<file path="src/rtl/tdr_pulse_if.sv">
// tdr_pulse_if: control/status bundle of the TDR pulse generator
// master drives trigger, abort and cfg_*; slave (the generator) drives pulse, sync, busy, done, err_cfg
interface tdr_pulse_if #(
    parameter int CNT_W   = 16,
    parameter int BURST_W = 8
);
    logic               trigger;
    logic               abort;
    logic [CNT_W-1:0]   cfg_width;
    logic [CNT_W-1:0]   cfg_period;
    logic [BURST_W-1:0] cfg_count;
    logic               pulse;
    logic               sync;
    logic               busy;
    logic               done;
    logic               err_cfg;
    modport master(output trigger, abort, cfg_width, cfg_period, cfg_count,
                   input pulse, sync, busy, done, err_cfg);
    modport slave(input trigger, abort, cfg_width, cfg_period, cfg_count,
                  output pulse, sync, busy, done, err_cfg);
endinterface

</file>
<file path="src/rtl/tdr_pulse_gen.sv">
// tdr_pulse_gen: programmable burst pulse generator for TDR stimulus
// clk, rst (async, active-high); bus.slave: trigger/abort/cfg_* in, pulse/sync/busy/done/err_cfg out
module tdr_pulse_gen #(
    parameter int CNT_W   = 16,
    parameter int BURST_W = 8
) (
    input logic        clk,
    input logic        rst,
    tdr_pulse_if.slave bus
);
    typedef enum logic [1:0] {IDLE, PULSE, GAP} state_t;
    state_t             st, nxt;
    logic               trigger_d, trig_edge, cfg_ok, ld, sync_n, done_n, err_n;
    logic [CNT_W-1:0]   cyc, cyc_n, w, p;
    logic [BURST_W-1:0] pcnt, pcnt_n, c;
    assign trig_edge = bus.trigger & ~trigger_d;
    assign cfg_ok    = (bus.cfg_width != '0) && (bus.cfg_period > bus.cfg_width);
    always_comb begin
        nxt    = st;
        cyc_n  = cyc;
        pcnt_n = pcnt;
        ld     = 1'b0;
        sync_n = 1'b0;
        done_n = 1'b0;
        err_n  = 1'b0;
        case (st)
            IDLE: if (trig_edge && !bus.abort) begin
                if (cfg_ok) begin
                    nxt    = PULSE;
                    ld     = 1'b1;
                    cyc_n  = CNT_W'(1);
                    pcnt_n = BURST_W'(1);
                    sync_n = 1'b1;
                end else
                    err_n = 1'b1;
            end
            PULSE: begin
                cyc_n = cyc + CNT_W'(1);
                nxt   = (cyc == w) ? GAP : PULSE;
            end
            GAP: if (cyc == p) begin
                if (c == '0 || pcnt < c) begin
                    nxt    = PULSE;
                    cyc_n  = CNT_W'(1);
                    // saturating so continuous bursts never wrap
                    pcnt_n = pcnt + {{(BURST_W-1){1'b0}}, ~&pcnt};
                    sync_n = 1'b1;
                end else begin
                    nxt    = IDLE;
                    done_n = 1'b1;
                end
            end else
                cyc_n = cyc + CNT_W'(1);
            default: nxt = IDLE;
        endcase
        if (bus.abort && st != IDLE) begin
            nxt    = IDLE;
            sync_n = 1'b0;
            done_n = 1'b0;
        end
    end
    always_ff @(posedge clk or posedge rst) begin
        if (rst) begin
            st          <= IDLE;
            trigger_d   <= 1'b0;
            cyc         <= '0;
            pcnt        <= '0;
            w           <= '0;
            p           <= '0;
            c           <= '0;
            bus.pulse   <= 1'b0;
            bus.sync    <= 1'b0;
            bus.busy    <= 1'b0;
            bus.done    <= 1'b0;
            bus.err_cfg <= 1'b0;
        end else begin
            st          <= nxt;
            trigger_d   <= bus.trigger;
            cyc         <= cyc_n;
            pcnt        <= pcnt_n;
            w           <= ld ? bus.cfg_width : w;
            p           <= ld ? bus.cfg_period : p;
            c           <= ld ? bus.cfg_count : c;
            bus.pulse   <= nxt == PULSE;
            bus.sync    <= sync_n;
            bus.busy    <= nxt != IDLE;
            bus.done    <= done_n;
            bus.err_cfg <= err_n;
        end
    end
endmodule

</file>
<file path="src/flat_wrapper.sv">
// flat-port wrapper written by rule: the top's interface ports become plain ports
module tdr_pulse_gen_flat 
#(
    parameter int CNT_W   = 16,
    parameter int BURST_W = 8
)
  (clk, rst, bus_trigger, bus_abort, bus_cfg_width, bus_cfg_period, bus_cfg_count, bus_pulse, bus_sync, bus_busy, bus_done, bus_err_cfg);
  tdr_pulse_if #(.CNT_W(CNT_W), .BURST_W(BURST_W)) bus_i ();
  input logic clk;
  input logic rst;
  input wire logic [$bits(bus_i.trigger)-1:0] bus_trigger;
  input wire logic [$bits(bus_i.abort)-1:0] bus_abort;
  input wire logic [$bits(bus_i.cfg_width)-1:0] bus_cfg_width;
  input wire logic [$bits(bus_i.cfg_period)-1:0] bus_cfg_period;
  input wire logic [$bits(bus_i.cfg_count)-1:0] bus_cfg_count;
  output wire logic [$bits(bus_i.pulse)-1:0] bus_pulse;
  output wire logic [$bits(bus_i.sync)-1:0] bus_sync;
  output wire logic [$bits(bus_i.busy)-1:0] bus_busy;
  output wire logic [$bits(bus_i.done)-1:0] bus_done;
  output wire logic [$bits(bus_i.err_cfg)-1:0] bus_err_cfg;
  assign bus_i.trigger = bus_trigger;
  assign bus_i.abort = bus_abort;
  assign bus_i.cfg_width = bus_cfg_width;
  assign bus_i.cfg_period = bus_cfg_period;
  assign bus_i.cfg_count = bus_cfg_count;
  assign bus_pulse = bus_i.pulse;
  assign bus_sync = bus_i.sync;
  assign bus_busy = bus_i.busy;
  assign bus_done = bus_i.done;
  assign bus_err_cfg = bus_i.err_cfg;
  tdr_pulse_gen #(.CNT_W(CNT_W), .BURST_W(BURST_W)) u_core (.clk(clk), .rst(rst), .bus(bus_i));
endmodule
</file>
<file path="config.mk">
export PLATFORM = asap7
export DESIGN_NAME = tdr_pulse_gen_flat
export DESIGN_NICKNAME = d
export VERILOG_FILES = /design/src/rtl/tdr_pulse_if.sv /design/src/rtl/tdr_pulse_gen.sv /design/src/flat_wrapper.sv
export SDC_FILE = /design/constraint.sdc
export NUM_CORES = 1
export LEC_CHECK = 0
export ABC_AREA = 1
export BUFFER_PORTS_ARGS = -buffer_cell BUFx2_ASAP7_75t_R
export CELL_PAD_IN_SITES_DETAIL_PLACEMENT = 1
export CELL_PAD_IN_SITES_GLOBAL_PLACEMENT = 2
export CORE_MARGIN = 1
export CORE_UTILIZATION = 44
export CORNER = TC
export CTS_CLUSTER_DIAMETER = 50
export CTS_CLUSTER_SIZE = 24
export DETAILED_ROUTE_END_ITERATION = 8
export GPL_TIMING_DRIVEN = 1
export MAX_ROUTING_LAYER = M5
export PLACE_DENSITY_LB_ADDON = 0.1
export SLEW_MARGIN = 40
export SYNTH_ARGS = -nofsm -noshare
export SYNTH_HDL_FRONTEND = slang
export SYNTH_SLANG_ARGS = --single-unit
</file>
<file path="constraint.sdc">
# times in ps, capacitances in fF
create_clock -name clk -period 520 [get_ports clk]
set_clock_uncertainty 15 [all_clocks]
set_input_delay 104 -clock clk [delete_from_list [all_inputs] [get_ports clk]]
set_output_delay 104 -clock clk [all_outputs]
set_load 1 [all_outputs]
</file>
-- Yosys cells after proc, flatten, opt, wreduce, memory -nomap -nowiden
Index checks and enable logic that the tools add are counted.
- register bits after elaboration: 72
- word-level logic and storage cells: 75
- reductions and logical operators: 16
- add/sub/neg operators: 2
- magnitude comparators: 2
- equal/unequal tests: 10
- bitwise gates (word level): 2
- muxes and demuxes: 31
- operators by type and width (cell ; number):
    two-way mux 16 bit ; 4
    one-hot mux 16 bit (3 select lines) ; 1
    == test 16 bit ; 2
    two-way mux 8 bit ; 4
    adder 16 x 1 -> 16 bit, second input constant ; 1
    > comparator 16 bit ; 1
    one-hot mux 8 bit (2 select lines) ; 1
    nonzero test 16 bit ; 1
    two-way mux 1 bit ; 14
    two-way mux 2 bit ; 5
    adder 8 x 1 -> 8 bit ; 1
    zero test 8 bit ; 1
    less-than comparator 8 bit ; 1
    inequality test 2 x 1 -> 1 bit, second input constant ; 4
    AND reduction 8 bit ; 1
    one-hot mux 2 bit (3 select lines) ; 1
    nonzero test 2 bit ; 3
    AND reduction 5 bit ; 1
    == test 2 x 1 -> 1 bit, second input constant ; 2
    AND reduction 4 bit ; 1
    logical AND 1 bit ; 3
    inequality test 3 bit, second input constant ; 1
    nonzero test 3 bit ; 1
    == test 2 bit, second input constant ; 1
    other kinds (6) ; 7

-- Depth between registers and ports, before layout
Gate-level depths: netlist of run 1.
- depth after elaboration: 7
- gate-level depth with buffers: 14
- depth with buffers taken out: 13

-- Least setup slack after synthesis of run 1
OpenSTA, ideal clock, no wires.
- kind: input port to flip-flop
- from: input port bus_cfg_period[14]
- to: register u_core.cyc[6]
- stages on the path: 12
- required time: 476.7 ps
- slack: 140.8 ps
- setup time: 28.3 ps
- data arrival time: 335.9 ps
- path through: INVx1 -> NAND2x1 -> AND4x1 -> NAND2x1 -> INVx2 -> NAND2x2 -> OAI21x1 -> NOR2x2 -> AOI21x1 -> NOR2x2 -> BUFx12f -> OAI21x1
- word-level cells in the longest chain between the ends: 4
- ends and longest elaborated chain (what ; RTL line ; source):
    from (decl) ; flat_wrapper.sv:14 ; input wire logic [$bits(bus_i.cfg_period)-1:0] bus_cfg_period;
    > comparator 16 bit ; tdr_pulse_gen.sv:17 ; assign cfg_ok = (bus.cfg_width != '0) && (bus.cfg_period > bus.cfg_width);
    logical AND 1 bit ; tdr_pulse_gen.sv:17 ;
    inequality test 2 x 1 -> 1 bit (no line) ; - ;
    AND reduction 4 bit (no line) ; - ;
    to (signal assigned) ; tdr_pulse_gen.sv:79 ; cyc <= cyc_n;
    to (decl) ; tdr_pulse_gen.sv:14 ; logic [CNT_W-1:0] cyc, cyc_n, w, p;
No other way between the ends.
A chain may end at the register's enable or synchronous reset.

-- Worst setup path in the final report of run 1
- from: register u_core.cyc[0]
- to: register u_core.cyc[15]
- word-level cells in the longest chain between the ends: 3
- elaborated cells between the ends (all ways): 6
- ends and longest elaborated chain (what ; RTL line):
    adder 16 x 1 -> 16 bit / == test 16 bit (equally long branches) ; tdr_pulse_gen.sv:38, tdr_pulse_gen.sv:53, tdr_pulse_gen.sv:41
    two-way mux 16 bit / inequality test 3 bit (equally long branches) ; -
    one-hot mux 16 bit (3 select lines) / AND reduction 4 bit (equally long branches) ; -
Several ways; a longest one is shown, not always the timed one.

==> results of run 1 <==
-- registers in the layout, indices dropped and copies added (netlist names) --
name / cells
u_core.cyc: 16
u_core.p: 16
u_core.w: 16
u_core.c: 8
u_core.pcnt: 8
u_core.st: 2
u_core.bus.busy: 1
u_core.bus.done: 1
u_core.bus.err_cfg: 1
u_core.bus.sync: 1
u_core.trigger_d: 1
-- final cells by class --
| type | instances | area, µm² |
|---|---|---|
| sequential | 71 | 26.9 |
| fill | 1150 | 81.2 |
| tap | 94 | 2.74 |
| tie | 71 | 3.11 |
| clock inverter | 2 | 0.146 |
| multi-input combinational | 348 | 38.8 |
| timing repair buffer | 54 | 4.20 |
| inverter | 79 | 3.72 |
| clock buffer | 14 | 1.55 |
-- cells in the mapped netlist, drive strengths merged, types with 6 or more instances --
master	number	area, µm²
NAND3	14	2.51
XOR2	29	4.65
OAI21	34	3.97
AND4	6	0.656
OA21	42	4.29
OR3	18	1.63
AND3	10	0.889
AO21	12	1.09
INV	79	3.69
OR4	8	0.816
NAND2	70	6.36
AOI21	12	1.40
XNOR2	17	2.74
MAJ	8	1.06
AND2	19	1.66
NOR2	39	3.53
BUF	21	3.19
DFFASRHQN	71	26.9
-- worst paths after layout --
check	from	endpoint	slack [ps]
min in group asynchronous	rst	u_core.cyc[5]$_DFFE_PP0P_	53
worst max register to register	u_core.cyc[0]$_DFFE_PP0P_	u_core.cyc[15]$_DFFE_PP0P_	122
worst max-delay path	u_core.cyc[0]$_DFFE_PP0P_	u_core.cyc[15]$_DFFE_PP0P_	122
max in group asynchronous	rst	u_core.p[10]$_DFFE_PP0P_	345
worst min register to register	u_core.cyc[6]$_DFFE_PP0P_	u_core.cyc[6]$_DFFE_PP0P_	54
worst min-delay path	bus_trigger	u_core.trigger_d$_DFF_PP0_	26
-- cells by family after synthesis --
| family | after synthesis | share of synthesized area |
|---|---|---|
| buffers and inverters | 100 | 0.0947 |
| AOI/OAI and AO/OA | 103 | 0.153 |
| xor gates and xnor gates | 46 | 0.102 |
| adders and majority gates | 8 | 0.0146 |
| DFF | 71 | 0.370 |
| other | 1 | 0.000602 |
| and+or+nand+nor | 191 | 0.265 |
-- power by group --
part | internal [mW] | total, mW | switching, mW
Clock | 0.0542 | 0.111 | 0.0572
Sequential | 0.248 | 0.337 | 0.0894
Combinational | 0.214 | 0.371 | 0.156
-- metal layers --
metal	global-route usage	vias to the layer above	wire length, µm
M1	-	1807	-
M2	0.205	2720	668
M3	0.147	148	647
M4	0.0155	40	57
M5	0.0262	0	40
M6	-	0	0
M7	-	-	0
-- per-stage QoR --
stage          setup WS (ps)  std cells  power, mW
3_5_place_dp            69.4        717      0.713
2_1_floorplan            141        590      0.686
6_report                 122        733      0.819
3_3_place_gp            78.9        717      0.706
4_1_cts                  123        733      0.823
5_1_grt                  107        733      0.850
==> metrics.csv, run 1 <==
stage;metric;value;unit
place;Placement Cell Area;79.5;µm²
clock_network;Sinks on Clock Net;71;
routing;DRC Markers;0;
synthesis;register area share after synthesis;0.370;
routing;First-pass DRT Iterations;4;
critical_path;max incr delay on CP;95;ps
critical_path;crit path buf inv count;0;
power_and_ir_drop;power per standard cell area;10100;nW/µm²
critical_path;crit start category;register;
place;HPWL after DPL;1110;µm
global_route;Total GRT Usage;0.104;
min_path;worst min path class;in -> reg;
final_layout;fin util;0.500;
timing;final hold slack;25.9;ps
clock_network;Root Buffer;BUFx4;
routing;Post-Route WL;1410;µm
floorplanning;Die X-Extent;14.9;µm
critical_path;critical path cell sequence;NOR3x1 > NAND3x1 > NOR3x1 > NAND3x2 > NOR3x1 > NAND3x1 > XOR2x2 > OAI21x1;
routing;DR vias;4715;
final_layout;Nets;678;
critical_path;largest fanout on the critical path;8;
critical_path;CP arrival;425;ps
floorplanning;# rows;47;
clock_network;# hold bufs at CTS;0;
power_and_ir_drop;total leakage power;56.7;nW
synthesis;YS warnings;1;
critical_path;Critical Path Sink Type;register;
final_layout;Antenna Cells;0;
critical_path;Worst path depth;8;
clock_network;post-CTS setup buffers;0;
final_layout;proportion of layout cells with a drive suffix above 1;0.340;
global_route;largest net degree at the start of global routing;47;
routing;routed length per placed instance;1.93;µm
place;RD Place Congestion;0.597;
synthesis;Async SR Flop Fraction;1.00;
synthesis;Main synth FF type;DFFASRHQNx1;
critical_path;Worst EP required;547;ps
power_and_ir_drop;Max IR drop VDD;0.00206;V
run_status;outcome;completed;
timing;setup TNS;0;ps
critical_path;CP max stage cell;DFFASRHQNx1;
critical_path;WS Path Type;reg -> reg;
floorplanning;total core area;162;µm²
timing;Period minus WS final;398;ps
critical_path;kind of cell adding the most delay to the critical path;simple AND/OR/NAND/NOR gates;
final_layout;design area;81.2;µm²
timing;relative slew slack;0.563;
final_layout;commonest cells after routing, fill and taps aside;DFFASRHQNx1 (71), TIEHIx1 (71), INVx1 (68);
global_route;first-pass GRT wire length;2280;µm
final_layout;area delta synth->final;11.7;%
clock_network;H-tree Lvls;3;
floorplanning;die area;221;µm²
timing;setup violators final;0;
critical_path;number of cells on the worst reg-to-reg path;8;
timing;Worst-Margin Slew;140;ps
clock_network;total CTS buffers;9;
floorplanning;I/O pin total;49;
global_route;total gr overflow;0;
routing;Detail Route Antenna Nets;0;
floorplanning;initial core utilization;0.448;
routing;via/cell ratio;6.43;
place;PortBufs;48;
timing;RSZ-0062 raised after global routing;no;
timing;Slew Viols, Final;0;
synthesis;count of cell types in the netlist;40;
timing;Final Hold Viols;0;
floorplanning;Die Ht;14.9;µm
clock_network;CTS Buffer Depth;2;
clock_network;worst-skew pair later-pin latency;64;ps
timing;fmax;2510;MHz
clock_network;Reg clk slew, reported paths;23;ps
synthesis;cell count after synthesis;520;
global_route;vias in the first global route;4582;
clock_network;CTS tree;done;
min_path;hold path cells;1;
timing;Final period util;0.765;
synthesis;Mapped Area;72.7;µm²
clock_network;Gates resized, CTS repair;0;
critical_path;most frequent CP cell;NOR3x1;
synthesis;synthesized flop and latch total;71;
routing;First DRT Iteration DRCs;72;
synthesis;mean post-synth cell area;0.140;µm²
run;Max Cap Viol;0;
No activity file was read; power rests on OpenSTA's default activity.
==> run 2, diff against run 1 <==
Settings changed: ABC_AREA 1 to 0, CORE_UTILIZATION 44 to 41.
Clock period 520 ps to 380 ps, I/O delays scaled along.
==> metrics.csv, run 2 <==
stage;metric;value;unit
clock_network;Reg clk slew, reported paths;25;ps
routing;First DRT Iteration DRCs;88;
clock_network;Root Buffer;BUFx4;
global_route;total gr overflow;0;
critical_path;WS Path Type;reg -> reg;
clock_network;CTS Buffer Depth;2;
global_route;vias in the first global route;4666;
global_route;first-pass GRT wire length;2400;µm
power_and_ir_drop;Sw Pwr;219;µW
power_and_ir_drop;Logic pwr share;0.358;
synthesis;synthesized flop and latch total;71;
synthesis;cell count after synthesis;463;
power_and_ir_drop;switching part of the total power;0.324;
critical_path;largest fanout on the critical path;8;
power_and_ir_drop;power per standard cell area;8100;nW/µm²
critical_path;Worst EP required;410;ps
final_layout;area delta synth->final;24.5;%
final_layout;Layout Cells excl Fill;750;
final_layout;Nets;695;
place;PortBufs;48;
critical_path;number of cells on the worst reg-to-reg path;8;
run;Max Cap Viol;0;
clock_network;CTS tree;done;
final_layout;Filler Cells Inserted;1111;
routing;First-pass DRT Iterations;3;
place;placed cells;728;
critical_path;Setup crit start;u_core.p[10]$_DFFE_PP0P_;
critical_path;Critical Path Sink Type;register;
global_route;Total GRT Usage;0.116;
place;Place WS;-42.0;ps
clock_network;worst-skew pair later-pin latency;64;ps
synthesis;Async SR Flop Fraction;1.00;
floorplanning;initial core utilization;0.415;
place;RD Place Congestion;0.578;
floorplanning;I/O pin total;49;
run_status;outcome;finished, violations left;
synthesis;Main synth FF type;DFFASRHQNx1;
routing;Post-Route WL;1550;µm
timing;final hold slack;15.0;ps
power_and_ir_drop;total leakage power;66.0;nW
critical_path;crit start category;register;
floorplanning;Die Ht;14.8;µm
place;HPWL after DPL;1230;µm
routing;DR vias;4937;
critical_path;R2R Setup Slk;-4;ps
floorplanning;# rows;47;
synthesis;Synth top area share;0.401;
synthesis;YS warnings;1;
power_and_ir_drop;clock power share;0.224;
timing;setup TNS;-7.92;ps
timing;RSZ-0062 raised after global routing;yes;
power_and_ir_drop;Max IR drop VDD;0.00244;V
synthesis;most numerous cell in the Yosys netlist;DFFASRHQNx1;
run_status;failing checks;negative setup slack;
clock_network;H-tree Lvls;3;
floorplanning;die area;219;µm²
timing;relative slew slack;0.535;
timing;setup violators final;3;
final_layout;proportion of layout cells with a drive suffix above 1;0.453;
min_path;worst min path class;in -> reg;
critical_path;crit path to;u_core.cyc[2]$_DFFE_PP0P_;
synthesis;Mapped Area;67.1;µm²
synthesis;Synth area leader;DFFASRHQNx1;
routing;via/cell ratio;6.58;
critical_path;CP arrival;414;ps
routing;Detail Route Antenna Nets;0;
power_and_ir_drop;internal power;457;µW
critical_path;RR Startpoint;u_core.p[10]$_DFFE_PP0P_;
routing;DRC Markers;0;
clock_network;total CTS buffers;9;
timing;Final period util;1.01;
critical_path;r2r endpoint;u_core.cyc[2]$_DFFE_PP0P_;
floorplanning;Die X-Extent;14.8;µm
timing;Worst-Margin Slew;149;ps
power_and_ir_drop;sequential power share;0.418;
final_layout;commonest cells after routing, fill and taps aside;DFFASRHQNx1 (71), TIEHIx1 (71), BUFx3 (69);
routing;routed length per placed instance;2.06;µm
clock_network;Sinks on Clock Net;71;
timing;Final Hold Viols;0;
synthesis;Synth area leaders;DFFASRHQNx1 (40%), OA21x2 (7.6%), XNOR2x2 (6.2%), NAND2x1 (5.2%), XOR2x2 (3.8%);
final_layout;Antenna Cells;0;
timing;Slew Viols, Final;0;
synthesis;count of cell types in the netlist;43;
timing;fmax;2610;MHz
floorplanning;total core area;162;µm²
synthesis;mean post-synth cell area;0.145;µm²
timing;Period minus WS final;384;ps
final_layout;biggest regs;u_core.cyc: 16 flops, u_core.p: 16 flops, u_core.w: 16 flops;
timing;Final WS setup;-3.57;ps
synthesis;most frequent cells after synthesis;DFFASRHQNx1 (71), INVx1 (50), OA21x2 (50);
synthesis;register area share after synthesis;0.401;
global_route;largest net degree at the start of global routing;42;
[run 2: worst max-delay path, cell delays in order (launching register included)]
cell	delay, ps
DFFASRHQNx1	74
XOR2x2	35
OR4x1	35
OR5x1	52
OR3x1	34
AO21x1	25
OA21x2	27
NAND2x2	28
AO221x1	35
[run 2: cell type report]
cell class	instances	area, µm²	share of cell area
multi-input combinational	320	35.7	0.428
inverter	50	2.20	0.0264
timing repair buffer	128	11.1	0.133
tap	94	2.74	0.0328
tie	71	3.11	0.0372
clock buffer	12	1.37	0.0164
clock inverter	4	0.335	0.00402
sequential	71	26.9	0.322
[run 2: power by group through the flow]
| stage | Combinational (mW) | Sequential, mW | Clock [mW] |
|---|---|---|---|
| 2_1_floorplan | 0.192 | 0.279 | 0 |
| 5_1_grt | 0.253 | 0.286 | 0.162 |
| 3_5_place_dp | 0.237 | 0.288 | 0 |
| 6_report | 0.242 | 0.283 | 0.151 |
| 3_3_place_gp | 0.234 | 0.288 | 0 |
| 4_1_cts | 0.242 | 0.283 | 0.154 |
[run 2: logic make-up after synthesis]
group | share of synthesized area
simple gates | 0.207
other cells | 0.000652
compound gates | 0.211
fa+ha+maj | 0.00391
flops | 0.401
xor+xnor | 0.106
buf+inv | 0.0698
[run 2: metrics by stage]
step / total power [mW] / area [µm²] / util
after floorplan: 0.471 / 70.1 / -
after global placement: 0.522 / 81.1 / 0.501
after detailed placement: 0.526 / 81.1 / 0.501
after CTS: 0.678 / 83.3 / 0.515
after global routing: 0.701 / 83.5 / 0.516
final: 0.676 / 83.5 / 0.516
[run 2: worst min path at each step]
| stage | start | end | slack (ps) | cells past startpoint |
|---|---|---|---|---|
| global route | bus_trigger | u_core.trigger_d$_DFF_PP0_ | 10 | 2 |
| finish | bus_trigger | u_core.trigger_d$_DFF_PP0_ | 15 | 2 |
| floorplan | bus_trigger | u_core.trigger_d$_DFF_PP0_ | 51 | 0 |
| detailed placement | u_core.pcnt[7]$_DFFE_PP0P_ | u_core.pcnt[7]$_DFFE_PP0P_ | 58 | 1 |
| global placement | u_core.pcnt[7]$_DFFE_PP0P_ | u_core.pcnt[7]$_DFFE_PP0P_ | 58 | 1 |
| CTS | bus_trigger | u_core.trigger_d$_DFF_PP0_ | 13 | 2 |
[run 2: repair_timing]
item / 4_1_cts / 5_1_grt
endpoints found under the setup margin: 18 / 20
hold endpoints to repair: 1 / 0
hold buffers: 1 / 0
cloned: 1 / 1
resized for setup: 1 / 3
pin swaps: 2 / 3
setup buffers: 3 / 0
[run 2: metal layers]
layer	global-route usage	wire, µm
M2	0.226	692
M3	0.169	741
M4	0.0185	80
M5	0.0219	32
M6	-	0
M7	-	0
==> run 3, diff against run 2 <==
Settings changed: CORE_UTILIZATION 41 to 37.
Clock period 380 ps to 350 ps, I/O delays scaled along.
==> metrics.csv, run 3 (synthesis gave the netlist of run 2 again) <==
stage;metric;value;unit
run_status;outcome;finished, violations left;
run_status;failing checks;negative setup slack;
critical_path;largest fanout on the critical path;6;
critical_path;Setup crit start;u_core.cyc[12]$_DFFE_PP0P_;
place;PortBufs;48;
place;RD Place Congestion;0.589;
timing;setup TNS;-418;ps
timing;Final Hold Viols;0;
place;Placement Cell Area;83.4;µm²
min_path;worst min path class;in -> reg;
timing;fmax;2670;MHz
final_layout;design area;85.9;µm²
routing;Post-Route WL;1580;µm
clock_network;total CTS buffers;9;
timing;Final period util;1.07;
critical_path;WS Path Type;reg -> reg;
timing;Slew Viols, Final;0;
clock_network;Reg clk slew, reported paths;25;ps
critical_path;crit path to;u_core.pcnt[1]$_DFFE_PP0P_;
routing;routed length per placed instance;2.03;µm
floorplanning;die area;239;µm²
routing;Detail Route Antenna Nets;0;
floorplanning;initial core utilization;0.378;
final_layout;area delta synth->final;28.1;%
routing;First-pass DRT Iterations;4;
timing;RSZ-0062 raised after global routing;yes;
timing;final hold slack;6.46;ps
critical_path;CP arrival;420;ps
timing;setup violators final;25;
place;HPWL after DPL;1240;µm
routing;First DRT Iteration DRCs;101;
routing;via/cell ratio;6.40;
critical_path;RR Startpoint;u_core.cyc[12]$_DFFE_PP0P_;
floorplanning;total core area;177;µm²
place;Place WS;-67.6;ps
routing;DRC Markers;0;
critical_path;max incr delay on CP;71;ps
power_and_ir_drop;power per standard cell area;8760;nW/µm²
final_layout;Antenna Cells;0;
power_and_ir_drop;total leakage power;70.1;nW
critical_path;critical path cell sequence;XOR2x2 > OR4x1 > OR5x1 > NOR2x1 > AND4x2 > NOR3x2 > OR3x1 > OA211x2;
global_route;total gr overflow;0;
final_layout;proportion of layout cells with a drive suffix above 1;0.474;
timing;Worst-Margin Slew;116;ps
power_and_ir_drop;Max IR drop VDD;0.00206;V
floorplanning;# rows;49;
global_route;largest net degree at the start of global routing;49;
critical_path;number of cells on the worst reg-to-reg path;8;
clock_network;H-tree Lvls;3;
critical_path;Worst EP required;395;ps
critical_path;r2r endpoint;u_core.pcnt[1]$_DFFE_PP0P_;
floorplanning;Die X-Extent;15.5;µm
clock_network;worst-skew pair later-pin latency;66;ps
run;Max Cap Viol;0;
clock_network;CTS tree;done;
floorplanning;Die Ht;15.5;µm
floorplanning;I/O pin total;49;
critical_path;CP max stage cell;DFFASRHQNx1;
global_route;first-pass GRT wire length;2520;µm
routing;DR vias;4982;
critical_path;crit start category;register;
timing;relative slew slack;0.639;
final_layout;Nets;720;
critical_path;Critical Path Sink Type;register;
clock_network;CTS Buffer Depth;2;
critical_path;R2R Setup Slk;-25;ps
clock_network;Sinks on Clock Net;71;
global_route;vias in the first global route;4914;
final_layout;biggest regs;u_core.cyc: 16 flops, u_core.p: 16 flops, u_core.w: 16 flops;
final_layout;commonest non-fill, non-tap cell in the layout;BUFx3;
global_route;Total GRT Usage;0.108;
clock_network;Root Buffer;BUFx4;
final_layout;commonest cells after routing, fill and taps aside;BUFx3 (93), DFFASRHQNx1 (71), TIEHIx1 (71);
final_layout;fin util;0.485;
timing;Period minus WS final;375;ps
timing;Final WS setup;-25.1;ps
## run 3: through the flow
stage,std cells,total power [mW]
global placement,755,0.587
floorplan,533,0.512
CTS,780,0.756
detailed placement,755,0.591
global route,779,0.780
finish,779,0.753
## run 3: where the power goes
| part | switching [mW] | leakage, nW | internal [mW] |
|---|---|---|---|
| sequential | 0.0419 | 12.2 | 0.258 |
| combinational | 0.111 | 55.9 | 0.179 |
| clock | 0.0965 | 2.00 | 0.0667 |
| total | 0.249 | 70.1 | 0.504 |
## run 3: how the worst min path moves through the flow
| stage | cells past startpoint | from | slack [ps] | endpoint |
|---|---|---|---|---|
| 6_report | 2 | bus_trigger | 6 | u_core.trigger_d$_DFF_PP0_ |
| 5_1_grt | 2 | bus_trigger | 2 | u_core.trigger_d$_DFF_PP0_ |
| 4_1_cts | 2 | bus_trigger | 4 | u_core.trigger_d$_DFF_PP0_ |
| 3_5_place_dp | 2 | u_core.p[3]$_DFFE_PP0P_ | 59 | u_core.p[3]$_DFFE_PP0P_ |
| 3_3_place_gp | 2 | u_core.w[15]$_DFFE_PP0P_ | 58 | u_core.w[15]$_DFFE_PP0P_ |
| 2_1_floorplan | 0 | bus_trigger | 45 | u_core.trigger_d$_DFF_PP0_ |
## run 3: critical path: cells and delay by family (launching register included)
kind / cells / cell delay (ps)
simple gates: 6 / 215
xor+xnor: 1 / 33
compound gates: 1 / 33
flops: 1 / 71
## run 3: metal layers
layer | track usage | vias up | wire length (µm) | share of wire
M4 | 0.0191 | 36 | 83 | 0.052
M3 | 0.152 | 183 | 729 | 0.46
M6 | - | 0 | 0 | 0
M5 | 0.0215 | 0 | 35 | 0.022
M1 | - | 1944 | - | -
M2 | 0.216 | 2819 | 732 | 0.46
M7 | - | - | 0 | 0
## run 3: timing repair
item	CTS	global route
hold endpoints to repair	1	0
resized for setup	4	0
pin swaps	15	13
hold buffers	1	0
setup endpoints to repair	26	27
cloned	3	0
setup buffers	5	1
## run 3: final cells by class
class	instances	area (µm²)
fillers	1230	91.3
multi-input cells	320	35.9
flip-flops and latches	71	26.9
repair buffers	153	13.3
tie cells	71	3.11
well taps	98	2.86
inverters	50	2.20
clock buffers	10	1.12
clock inverters	6	0.525
